--- src/rtl/chess_display_pkg.sv ---
// chess_display_pkg
//   Shared display constants for the chess-timer display path:
//   - active-low 7-segment encodings {g,f,e,d,c,b,a} for digits 0-9,
//     dash and blank;
//   - 4-bit decoder codes for dash and blank;
//   - digit-position names for the eight-digit scan (A on 7..4, B on 3..0).
package chess_display_pkg;

   localparam logic [6:0] DASH  = 7'h3F;
   localparam logic [6:0] BLANK = 7'h7F;

   localparam logic [3:0] CODE_DASH  = 4'd10;
   localparam logic [3:0] CODE_BLANK = 4'd15;

   localparam logic [6:0] SEG_LUT [10] = '{
      7'h40, 7'h79, 7'h24, 7'h30, 7'h19,
      7'h12, 7'h02, 7'h78, 7'h00, 7'h10
   };

   // Scan position of each displayed digit (M = minutes, S = seconds,
   // T = tens, U = units).
   typedef enum logic [2:0] {
      DIG_B_SU = 3'd0,
      DIG_B_ST = 3'd1,
      DIG_B_MU = 3'd2,
      DIG_B_MT = 3'd3,
      DIG_A_SU = 3'd4,
      DIG_A_ST = 3'd5,
      DIG_A_MU = 3'd6,
      DIG_A_MT = 3'd7
   } digit_pos_e;

endpackage

--- src/rtl/seg7_decode.sv ---
// seg7_decode
//   Combinational 4-bit code to active-low 7-segment pattern.
//   code : 0-9 digits, 10 dash, 15 (and any other unused code) blank
//   seg  : {g,f,e,d,c,b,a}, active-low
module seg7_decode
   import chess_display_pkg::*;
(
   input  logic [3:0] code,
   output logic [6:0] seg
);

   always_comb begin
      seg = BLANK;
      if (code <= 4'd9)
         seg = SEG_LUT[code];
      else if (code == CODE_DASH)
         seg = DASH;
      else if (code == CODE_BLANK)
         seg = BLANK;
   end

endmodule

--- src/rtl/timer_display_scan.sv ---
// timer_display_scan
//   Multiplexes both players' mm.ss onto the eight-digit display:
//   player A on digits 7..4, player B on 3..0. The running player's
//   minutes digit carries the decimal point; an expired player's digits
//   blink.
//   clk, rst_n           : system clock, async active-low reset
//   min_*/sec_*          : player times (TW bits each)
//   run_b                : 1 = player B running, 0 = player A
//   expired_a/expired_b  : player reached 00.00
//   an                   : anodes, active-low, one-hot-zero
//   seg                  : segments {g,f,e,d,c,b,a}, active-low
//   dp                   : decimal point, active-low
// REFRESH_DIV must be at least 2 so the blanked anode cycle can complete.
module timer_display_scan
   import chess_display_pkg::*;
#(
   parameter int unsigned REFRESH_DIV  = 100000,
   parameter int unsigned BLINK_FRAMES = 64,
   parameter int unsigned TW           = 6
) (
   input  logic          clk,
   input  logic          rst_n,
   input  logic [TW-1:0] min_a,
   input  logic [TW-1:0] sec_a,
   input  logic [TW-1:0] min_b,
   input  logic [TW-1:0] sec_b,
   input  logic          run_b,
   input  logic          expired_a,
   input  logic          expired_b,
   output logic [7:0]    an,
   output logic [6:0]    seg,
   output logic          dp
);

   localparam int unsigned RW = (REFRESH_DIV > 1) ? $clog2(REFRESH_DIV) : 1;
   localparam int unsigned FW = (BLINK_FRAMES > 1) ? $clog2(BLINK_FRAMES) : 1;
   localparam logic [RW-1:0] R_LAST = RW'(REFRESH_DIV - 1);
   localparam logic [FW-1:0] F_LAST = FW'(BLINK_FRAMES - 1);

   logic [RW-1:0] rcnt;
   logic [FW-1:0] fcnt;
   logic [2:0]    idx;
   logic          blink;
   logic          tick;
   logic          an_pend;
   logic [7:0]    an_next;

   logic [TW-1:0] s_min_a, s_sec_a, s_min_b, s_sec_b;
   logic          s_run_b, s_exp_a, s_exp_b;

   digit_pos_e    pos;
   logic [7:0]    bcd_ma, bcd_sa, bcd_mb, bcd_sb;
   logic [3:0]    code;
   logic [6:0]    seg_dec;
   logic          blank_now;
   logic          dp_now;

   // {tens, units} decoder codes; values above 59 show dash on both digits.
   function automatic logic [7:0] to_bcd(input logic [TW-1:0] v);
      logic [31:0] x;
      logic [3:0]  t;
      logic [3:0]  u;
      x = 32'(v);
      if (x > 32'd59) begin
         t = CODE_DASH;
         u = CODE_DASH;
      end else if (x >= 32'd50) begin
         t = 4'd5;
         u = 4'(x - 32'd50);
      end else if (x >= 32'd40) begin
         t = 4'd4;
         u = 4'(x - 32'd40);
      end else if (x >= 32'd30) begin
         t = 4'd3;
         u = 4'(x - 32'd30);
      end else if (x >= 32'd20) begin
         t = 4'd2;
         u = 4'(x - 32'd20);
      end else if (x >= 32'd10) begin
         t = 4'd1;
         u = 4'(x - 32'd10);
      end else begin
         t = 4'd0;
         u = 4'(x);
      end
      return {t, u};
   endfunction

   assign tick = (rcnt == R_LAST);
   assign pos  = digit_pos_e'(idx);

   always_comb begin
      bcd_ma = to_bcd(s_min_a);
      bcd_sa = to_bcd(s_sec_a);
      bcd_mb = to_bcd(s_min_b);
      bcd_sb = to_bcd(s_sec_b);
      code   = CODE_BLANK;
      case (pos)
         DIG_A_MT: code = bcd_ma[7:4];
         DIG_A_MU: code = bcd_ma[3:0];
         DIG_A_ST: code = bcd_sa[7:4];
         DIG_A_SU: code = bcd_sa[3:0];
         DIG_B_MT: code = bcd_mb[7:4];
         DIG_B_MU: code = bcd_mb[3:0];
         DIG_B_ST: code = bcd_sb[7:4];
         DIG_B_SU: code = bcd_sb[3:0];
         default:  code = CODE_BLANK;
      endcase
      blank_now = blink & (idx[2] ? s_exp_a : s_exp_b);
      dp_now    = ~(((pos == DIG_A_MU) & ~s_run_b) |
                    ((pos == DIG_B_MU) &  s_run_b));
   end

   seg7_decode u_dec (
      .code (code),
      .seg  (seg_dec)
   );

   // On each tick the digit at idx is loaded into seg/dp with anodes
   // blanked; its anode follows one cycle later. idx then advances, and the
   // snapshot/frame counters roll over together with the 7 -> 0 wrap, so the
   // digit-7 load still uses the outgoing frame's snapshot and blink phase.
   always_ff @(posedge clk or negedge rst_n) begin
      if (!rst_n) begin
         rcnt    <= '0;
         fcnt    <= '0;
         idx     <= '0;
         blink   <= 1'b0;
         an_pend <= 1'b0;
         an_next <= '1;
         an      <= '1;
         seg     <= BLANK;
         dp      <= 1'b1;
         s_min_a <= '0;
         s_sec_a <= '0;
         s_min_b <= '0;
         s_sec_b <= '0;
         s_run_b <= 1'b0;
         s_exp_a <= 1'b0;
         s_exp_b <= 1'b0;
      end else begin
         an_pend <= 1'b0;
         rcnt    <= tick ? '0 : rcnt + RW'(1);
         if (tick) begin
            an      <= '1;
            an_next <= ~(8'd1 << idx);
            an_pend <= 1'b1;
            seg     <= blank_now ? BLANK : seg_dec;
            dp      <= blank_now ? 1'b1 : dp_now;
            idx     <= idx + 3'd1;
            if (idx == 3'd7) begin
               s_min_a <= min_a;
               s_sec_a <= sec_a;
               s_min_b <= min_b;
               s_sec_b <= sec_b;
               s_run_b <= run_b;
               s_exp_a <= expired_a;
               s_exp_b <= expired_b;
               if (fcnt == F_LAST) begin
                  fcnt  <= '0;
                  blink <= ~blink;
               end else begin
                  fcnt <= fcnt + FW'(1);
               end
            end
         end else if (an_pend) begin
            an <= an_next;
         end
      end
   end

endmodule

--- config.mk ---
export PLATFORM = asap7
export DESIGN_NAME = timer_display_scan
export DESIGN_NICKNAME = d
export VERILOG_FILES = /design/src/rtl/chess_display_pkg.sv /design/src/rtl/seg7_decode.sv /design/src/rtl/timer_display_scan.sv
export SDC_FILE = /design/constraint.sdc
export NUM_CORES = 1
export LEC_CHECK = 0
export ABC_CLOCK_PERIOD_IN_PS = 600
export BUFFER_PORTS_ARGS = -buffer_cell BUFx2_ASAP7_75t_R
export CORE_MARGIN = 0.75
export CORE_UTILIZATION = 38
export CORNER = WC
export DETAILED_ROUTE_END_ITERATION = 10
export GPL_ROUTABILITY_DRIVEN = 1
export MAX_ROUTING_LAYER = M5
export PLACE_DENSITY = 0.62
export SKIP_LAST_GASP = 1
export SLEW_MARGIN = 20
export SYNTH_ARGS = -nofsm -noshare
export SYNTH_HDL_FRONTEND = slang
export SYNTH_SLANG_ARGS = --single-unit
--- constraint.sdc ---
# times in ps, capacitances in fF
create_clock -name clk -period 600 [get_ports clk]
set_input_delay 30 -clock clk [delete_from_list [all_inputs] [get_ports clk]]
set_output_delay 30 -clock clk [all_outputs]
set_load 2 [all_outputs]
==> results of run 1 <==
-- stage by stage --
stage	utilization	area [um^2]	instances	TNS, ps
global route	0.482	96.1	905	-4.22
floorplan	-	80.7	656	-112
global placement	0.443	88.4	818	0
CTS	0.473	94.3	889	0
finish	0.482	96.1	905	0
detailed placement	0.443	88.4	818	0
-- registers in the layout, summed over array words and instances, names as in the netlist, 3 cells and up --
signal / count
fcnt: 6
s_sec_b: 6
rcnt: 17
s_min_a: 6
s_min_b: 6
an_next: 8
an: 8
seg: 7
s_sec_a: 6
idx: 3
-- cells in the final DEF (no fill, tap or decap), types with 3 or more instances in the layout --
master	n
NAND2x1	58
OA21x2	45
OR3x1	24
OR5x1	8
TIEHIx1	79
BUFx3	5
OA211x2	23
AND4x1	16
BUFx4	10
OR2x2	8
AO221x1	4
OAI21x1	13
AO21x1	31
NOR2x1	22
INVx1	58
DFFASRHQNx1	79
XNOR2x2	12
OR4x1	18
BUFx2	159
OA31x2	5
XOR2x2	13
AOI21x1	7
AOI22x1	3
AND2x2	38
AND3x1	26
BUFx6f	5
AO32x1	6
-- per-layer routing --
| layer | GRT usage | vias to the layer above |
|---|---|---|
| M7 | - | - |
| M6 | - | 0 |
| M5 | 0.0222 | 0 |
| M4 | 0.0144 | 33 |
| M3 | 0.167 | 280 |
| M2 | 0.188 | 3308 |
| M1 | - | 2355 |
-- path summary, 6_finish.rpt --
path                       cells past startpoint    endpoint  slack [ps]  startpoint
min in group asynchronous                      5       an[6]          29       rst_n
max in group asynchronous                      6  s_min_a[2]         438       rst_n
min                                            4  s_sec_a[1]          14    sec_a[1]
min reg2reg                                    1          dp          83          dp
max reg2reg                                    8       blink          12     rcnt[4]
max                                            8       blink          12     rcnt[4]
-- critical path: cells and delay by family, from the launching register on --
kind	cells	cell delay, ps
simple gates	7	439
xor+xnor	1	21
flops	1	99
-- where the power goes --
part           internal (mW)  switching [mW]  leakage, nW
sequential            0.0666               0          145
combinational        0.00661         0.00710         1090
clock                 0.0320          0.0484         29.9
total                  0.105          0.0555         1260
-- cells by family (layout without fill, tap and decap cells) --
kind of cell | count (synthesis) | count (layout) | share of synthesized area
compound gates | 147 | 147 | 0.219
xor+xnor | 26 | 26 | 0.0541
fa+ha+maj | 2 | 2 | 0.00340
buf+inv | 102 | 247 | 0.0741
flops | 79 | 79 | 0.387
other cells | 1 | 79 | 0.000566
simple gates | 221 | 221 | 0.261
-- layout make-up --
cell class	instances	share of cell area
Clock buffer	10	0.0117
Clock inverter	6	0.00880
Inverter	59	0.0270
Multi-Input combinational cell	396	0.433
Sequential cell	79	0.312
Tap cell	104	0.0316
Tie cell	79	0.0360
Timing Repair Buffer	172	0.141
-- repair_timing --
action / in CTS / in global routing
setup buffers: 0 / 11
endpoints found under the setup margin: 0 / 6
hold buffers: 55 / 3
endpoints found under the hold margin: 60 / 56
resized for setup: 0 / 1
==> flow_summary_export.csv, run 1 <==
group,metric,value,unit
synth,ys_types,35,
setup_path,crit_path_end_kind,"flip-flop",
pwr,p_total,162,uW
synth,postSynth.asyncResetShare,1.00,
detailed_routing,top_layer_used,"M5",
run,max_cap_violations,0,
sta,fin_crit_sh,0.981,
sta,worst_clock_skew,9.02,ps
floorplan,rows,52,
pwr,p_per_area,1690,nW/um^2
synth,ys_seq_area_frac,0.387,
pwr,vdd_drop_max,0.798,mV
status,outcome,"completed",
sta,finalSetupViolCount,0,
sta,hold_slack,13.6,ps
place,place_ws,14.4,ps
detailed_routing,wl_m3,834,um
detailed_routing,wl_m2,631,um
clocking,clk_latency,98,ps
sta,rsz0062_at_grt,"yes",
finish,layout-drive-gt1-share,0.424,
worst_hold_path,hp-class,"input port to flip-flop",
clocking,cts.sinks,79,
finish,fin_nets,825,
clocking,cts-buffers-inserted,9,
place,port_buffers,44,
global_routing,grt_pass1_vias,5581,
floorplan,dieArea,248,um^2
global_routing,grt_pass1_wl,2.62,mm
floorplan,coreArea,199,um^2
setup_path,critical_path_arrival,656,ps
setup_path,required,668,ps
global_routing,grt_util_all_layers,0.105,
synth,yosys.area.top_type,"DFFASRHQNx1",
setup_path,path_common_cell,"OR5x1",
clocking,h-tree-depth,3,
detailed_routing,vias,5976,
synth,synth-seq-cells,79,
setup_path,crit_slowest_cell,"DFFASRHQNx1",
detailed_routing,viasPerCell,6.60,
floorplan,die_width,15.8,um
place,hpwlAfterDp,1.19,mm
detailed_routing,drt-total-wl,1.61,mm
setup_path,worstPathCellList,"OR5x1, OR5x1, OR5x1, OR2x2, OR4x1, OR2x2, OR3x1, XNOR2x1",
global_routing,overflow,0,
finish,syn2layout_area_growth,24.3,%
floorplan,initial_core_util,0.388,
clocking,clk_pin_slew,44,ps
pwr,p_leak,1260,nW
sta,layout_min_cycle_time,588,ps
floorplan,die_h,15.8,um
synth,syn_area_per_cell,0.134,um^2
sta,fmax,1.70,GHz
detailed_routing,wl_m4,107,um
detailed_routing,final_antenna_net_count,0,
finish,multi_input_area,41.6,um^2
synth,netlist_area,77.3,um^2
synth,netlist_top_cells_area,"DFFASRHQNx1 39%, NAND2x1 6.6%, OA21x2 5.9%, AND2x2 4.3%, BUFx2 4.0%",
synth,synthCells,578,
clocking,cts_root_buf,"BUFx4",
setup_path,slowest_delay,99,ps
synth,netlist_top_cells_count,"79 x DFFASRHQNx1, 59 x INVx1, 58 x NAND2x1",
setup_path,critPathMaxFanout,3,
synth,yosysWarningCount,1,
synth,synth_top_area_frac,0.387,
place,gp_congestion,0.721,
detailed_routing,drc,0,
detailed_routing,drt_pass1_iterations,4,
setup_path,start_kind,"flip-flop",
clocking,clock_path_buffers,2,
finish,diodes,0,
floorplan,io_pins,45,
sta,maxSlewViolCount,0,
sta,relSlewSlack,0.423,
finish,seq_area,29.9,um^2
setup_path,path_class,"flip-flop to flip-flop",
sta,worst_pin_slew,185,ps
detailed_routing,wl_per_cell,1.78,um
global_routing,grt_max_degree,59,
detailed_routing,drt_iter0_drc,198,
finish,fillers,1065,
synth,ys.flop_type,"DFFASRHQNx1",
clocking,cts_tree,"built",
sta,hold_violations,0,
sta,worst_slack,11.6,ps
synth,synth_most_common_cell,"DFFASRHQNx1",
(Power assumes the default switching activity.)
==> run 2, diff against run 1 <==
--- a/config.mk
+++ b/config.mk
@@ -18,4 +18,6 @@
 export SLEW_MARGIN = 20
 export SYNTH_ARGS = -nofsm -noshare
 export SYNTH_HDL_FRONTEND = slang
+export SYNTH_HIERARCHICAL = 1
+export SYNTH_MINIMUM_KEEP_SIZE = 0
 export SYNTH_SLANG_ARGS = --single-unit
==> run 2 against run 1 <==
Combinational power barely moved. Flip-flop and latch count did not move. Routed wire length fell by 6.8%. Sequential power barely moved. Total power fell by 2.8%. Core utilization rose by 0.56 points. Global-route usage fell by 0.37 points. Sequential share of layout area fell by 0.12 points. Hold slack barely moved. Highest routed layer unchanged. Synthesized area fell by 2.0%. The run now ends with negative setup slack unresolved. Critical endpoint is now seg[3]. Setup slack got worse by 42 ps.
==> flow_summary_export.csv, run 2 <==
group,metric,value,unit
detailed_routing,viasPerCell,6.42,
finish,largest_register_ff_count,17,
setup_path,crit_slowest_cell,"DFFASRHQNx1",
global_routing,grt_max_degree,60,
detailed_routing,drt_pass1_iterations,4,
synth,ys_seq_area_frac,0.395,
detailed_routing,drc,0,
clocking,cts.sinks,79,
synth,yosysWarningCount,33,
sta,layout_min_cycle_time,630,ps
detailed_routing,drt-total-wl,1.50,mm
pwr,p_leak,1320,nW
synth,syn_area_per_cell,0.133,um^2
finish,largest_registers,"rcnt: 17 flops, an: 8 flops, an_next: 8 flops",
global_routing,overflow,0,
finish,fin_nets,837,
floorplan,die_h,15.6,um
pwr,p_int,103,uW
synth,netlist_top_cells_count,"79 x DFFASRHQNx1, 63 x OA21x2, 57 x INVx1",
setup_path,crit_buf_inv,2,
sta,worst_clock_skew,7.14,ps
place,hpwlAfterDp,1.13,mm
pwr,p_sw,52.9,uW
sta,worst_slack,-30.2,ps
floorplan,io_pins,45,
synth,yosys.area.top_type,"DFFASRHQNx1",
floorplan,initial_core_util,0.383,
synth,synth_top_area_frac,0.395,
sta,fin_crit_sh,1.05,
sta,finalSetupViolCount,6,
pwr,p_clk_frac,0.482,
synth,postSynth.asyncResetShare,1.00,
finish,syn2layout_area_growth,27.3,%
sta,hold_violations,0,
clocking,clk_pin_slew,40,ps
pwr,vdd_drop_max,0.753,mV
status,failed_checks,"negative setup slack",
sta,relSlewSlack,0.514,
sta,tns,-106,ps
sta,worst_pin_slew,156,ps
setup_path,critical_path_arrival,697,ps
detailed_routing,final_antenna_net_count,0,
setup_path,path_delay_family,"simple AND/OR/NAND/NOR gates",
global_routing,grt_pass1_vias,5620,
place,gp_congestion,0.662,
clocking,cts_root_buf,"BUFx4",
finish,top_register,"rcnt",
floorplan,coreArea,198,um^2
setup_path,slowest_delay,112,ps
sta,hold_slack,13.6,ps
setup_path,path_class,"flip-flop to flip-flop",
sta,maxSlewViolCount,0,
floorplan,rows,52,
place,port_buffers,44,
global_routing,grt_pass1_wl,2.52,mm
pwr,p_per_area,1630,nW/um^2
detailed_routing,vias,5891,
clocking,cts-buffers-inserted,9,
finish,final_common_cell,"BUFx2",
clocking,clk_latency,96,ps
synth,synthCells,571,
setup_path,path_common_cell,"OR3x1",
floorplan,dieArea,244,um^2
setup_path,required,666,ps
sta,rsz0062_at_grt,"yes",
setup_path,start_kind,"flip-flop",
floorplan,die_width,15.6,um
status,outcome,"finished with violations",
clocking,cts_tree,"built",
clocking,clock_path_buffers,2,
detailed_routing,drt_iter0_drc,149,
clocking,h-tree-depth,3,
global_routing,grt_util_all_layers,0.101,
detailed_routing,wl_per_cell,1.64,um
pwr,seq_power_share,0.424,
pwr,sw_frac_of_total,0.336,
synth,synth_most_common_cell,"DFFASRHQNx1",
setup_path,crit_path_end_kind,"flip-flop",
sta,fmax,1.59,GHz
synth,netlist_area,75.8,um^2
finish,diodes,0,
synth,ys_types,36,
finish,utilization,0.487,
synth,synth-seq-cells,79,
synth,netlist_top_cells_area,"DFFASRHQNx1 40%, OA21x2 8.5%, NAND2x1 6.5%, AO21x1 4.6%, AND3x1 4.4%",
synth,ys.flop_type,"DFFASRHQNx1",
setup_path,critPathMaxFanout,10,
finish,final_cell_mix,"154 x BUFx2, 79 x DFFASRHQNx1, 79 x TIEHIx1",
pwr,pwr-share-comb,0.094,
run,max_cap_violations,0,
setup_path,worstPathCellList,"BUFx3, MAJx2, OA211x2, OR3x1, OR5x1, OR4x1, BUFx6f, NOR2x1, AND3x1, AO221x1, OR3x1, OA21x2",
worst_hold_path,hp-class,"input port to flip-flop",
finish,layout-drive-gt1-share,0.443,
## run 2: cell count changes in the layout (fill, tap and decap cells not counted), sizes merged, moves of 5 or more
cell   before  now
AND2       38   32
AND3       26   38
AND4       16    9
AO21       31   40
BUF       182  196
NOR2       22   16
OA21       45   63
OA211      23   14
OA31        5    0
OR3        24   29
## run 2: power by group through the flow
stage	Clock, mW	Combinational [mW]	Sequential (mW)
after floorplan	0	0.00334	0.0691
after global routing	0.0823	0.0157	0.0667
final	0.0759	0.0148	0.0668
after global placement	0	0.00870	0.0691
after detailed placement	0	0.00871	0.0691
after CTS	0.0775	0.0133	0.0668
## run 2: path summary, 6_finish.rpt
| kind | start | end | slack, ps | cells past startpoint |
|---|---|---|---|---|
| worst max register to register | s_min_b[5] | seg[3] | -30 | 12 |
| worst max-delay path | s_min_b[5] | seg[3] | -30 | 12 |
| worst min register to register | an_next[0] | an_next[0] | 84 | 1 |
| worst min-delay path | sec_b[4] | s_sec_b[4] | 14 | 4 |
| min in group asynchronous | rst_n | seg[6] | 27 | 5 |
| max in group asynchronous | rst_n | an_next[6] | 476 | 6 |
## run 2: logic make-up (layout without fill, tap and decap cells)
group           Yosys count  in the layout  synth area share
xor+xnor                 26             26            0.0552
compound gates          154            154             0.215
other cells               1             79          0.000577
simple gates            212            212             0.256
flops                    79             79             0.395
buf+inv                  96            260            0.0729
fa+ha+maj                 3              3           0.00520
## run 2: final cells by class
class / count / area (um^2)
Multi-Input combinational cell: 395 / 40.4
Timing Repair Buffer: 186 / 15.1
Tap cell: 104 / 3.03
Tie cell: 79 / 3.46
Clock buffer: 10 / 1.09
Sequential cell: 79 / 29.9
Inverter: 58 / 2.64
Fill cell: 1049 / 101
Clock inverter: 6 / 0.744
## run 2: worst register-to-register path: cells and delay by family (launching register included)
family | cells | stage delay [ps]
fa+ha+maj | 1 | 42
buf+inv | 2 | 84
flops | 1 | 112
compound gates | 3 | 111
simple gates | 6 | 253
## run 2: per-stage QoR
step / total power, mW / cell area, um^2 / setup slack [ps] / instances
finish: 0.157 / 96.4 / -30.2 / 917
CTS: 0.158 / 95.4 / -30.5 / 911
global route: 0.165 / 96.4 / -50.9 / 917
global placement: 0.0778 / 89.1 / -16.9 / 837
floorplan: 0.0724 / 79.6 / -4.23 / 649
detailed placement: 0.0778 / 89.1 / -26.5 / 837
## run 2: layer usage
| layer | track usage | routed length (um) |
|---|---|---|
| M7 | - | 0 |
| M6 | - | 0 |
| M5 | 0.0205 | 34 |
| M4 | 0.0210 | 97 |
| M3 | 0.160 | 766 |
| M2 | 0.177 | 602 |
## run 2: timing repair
item,CTS,global route
gates resized for setup,8,5
hold endpoints to repair,61,24
setup endpoints to repair,7,7
setup buffers,3,1
pin swaps,4,2
hold buffers,55,3
cloned,0,0
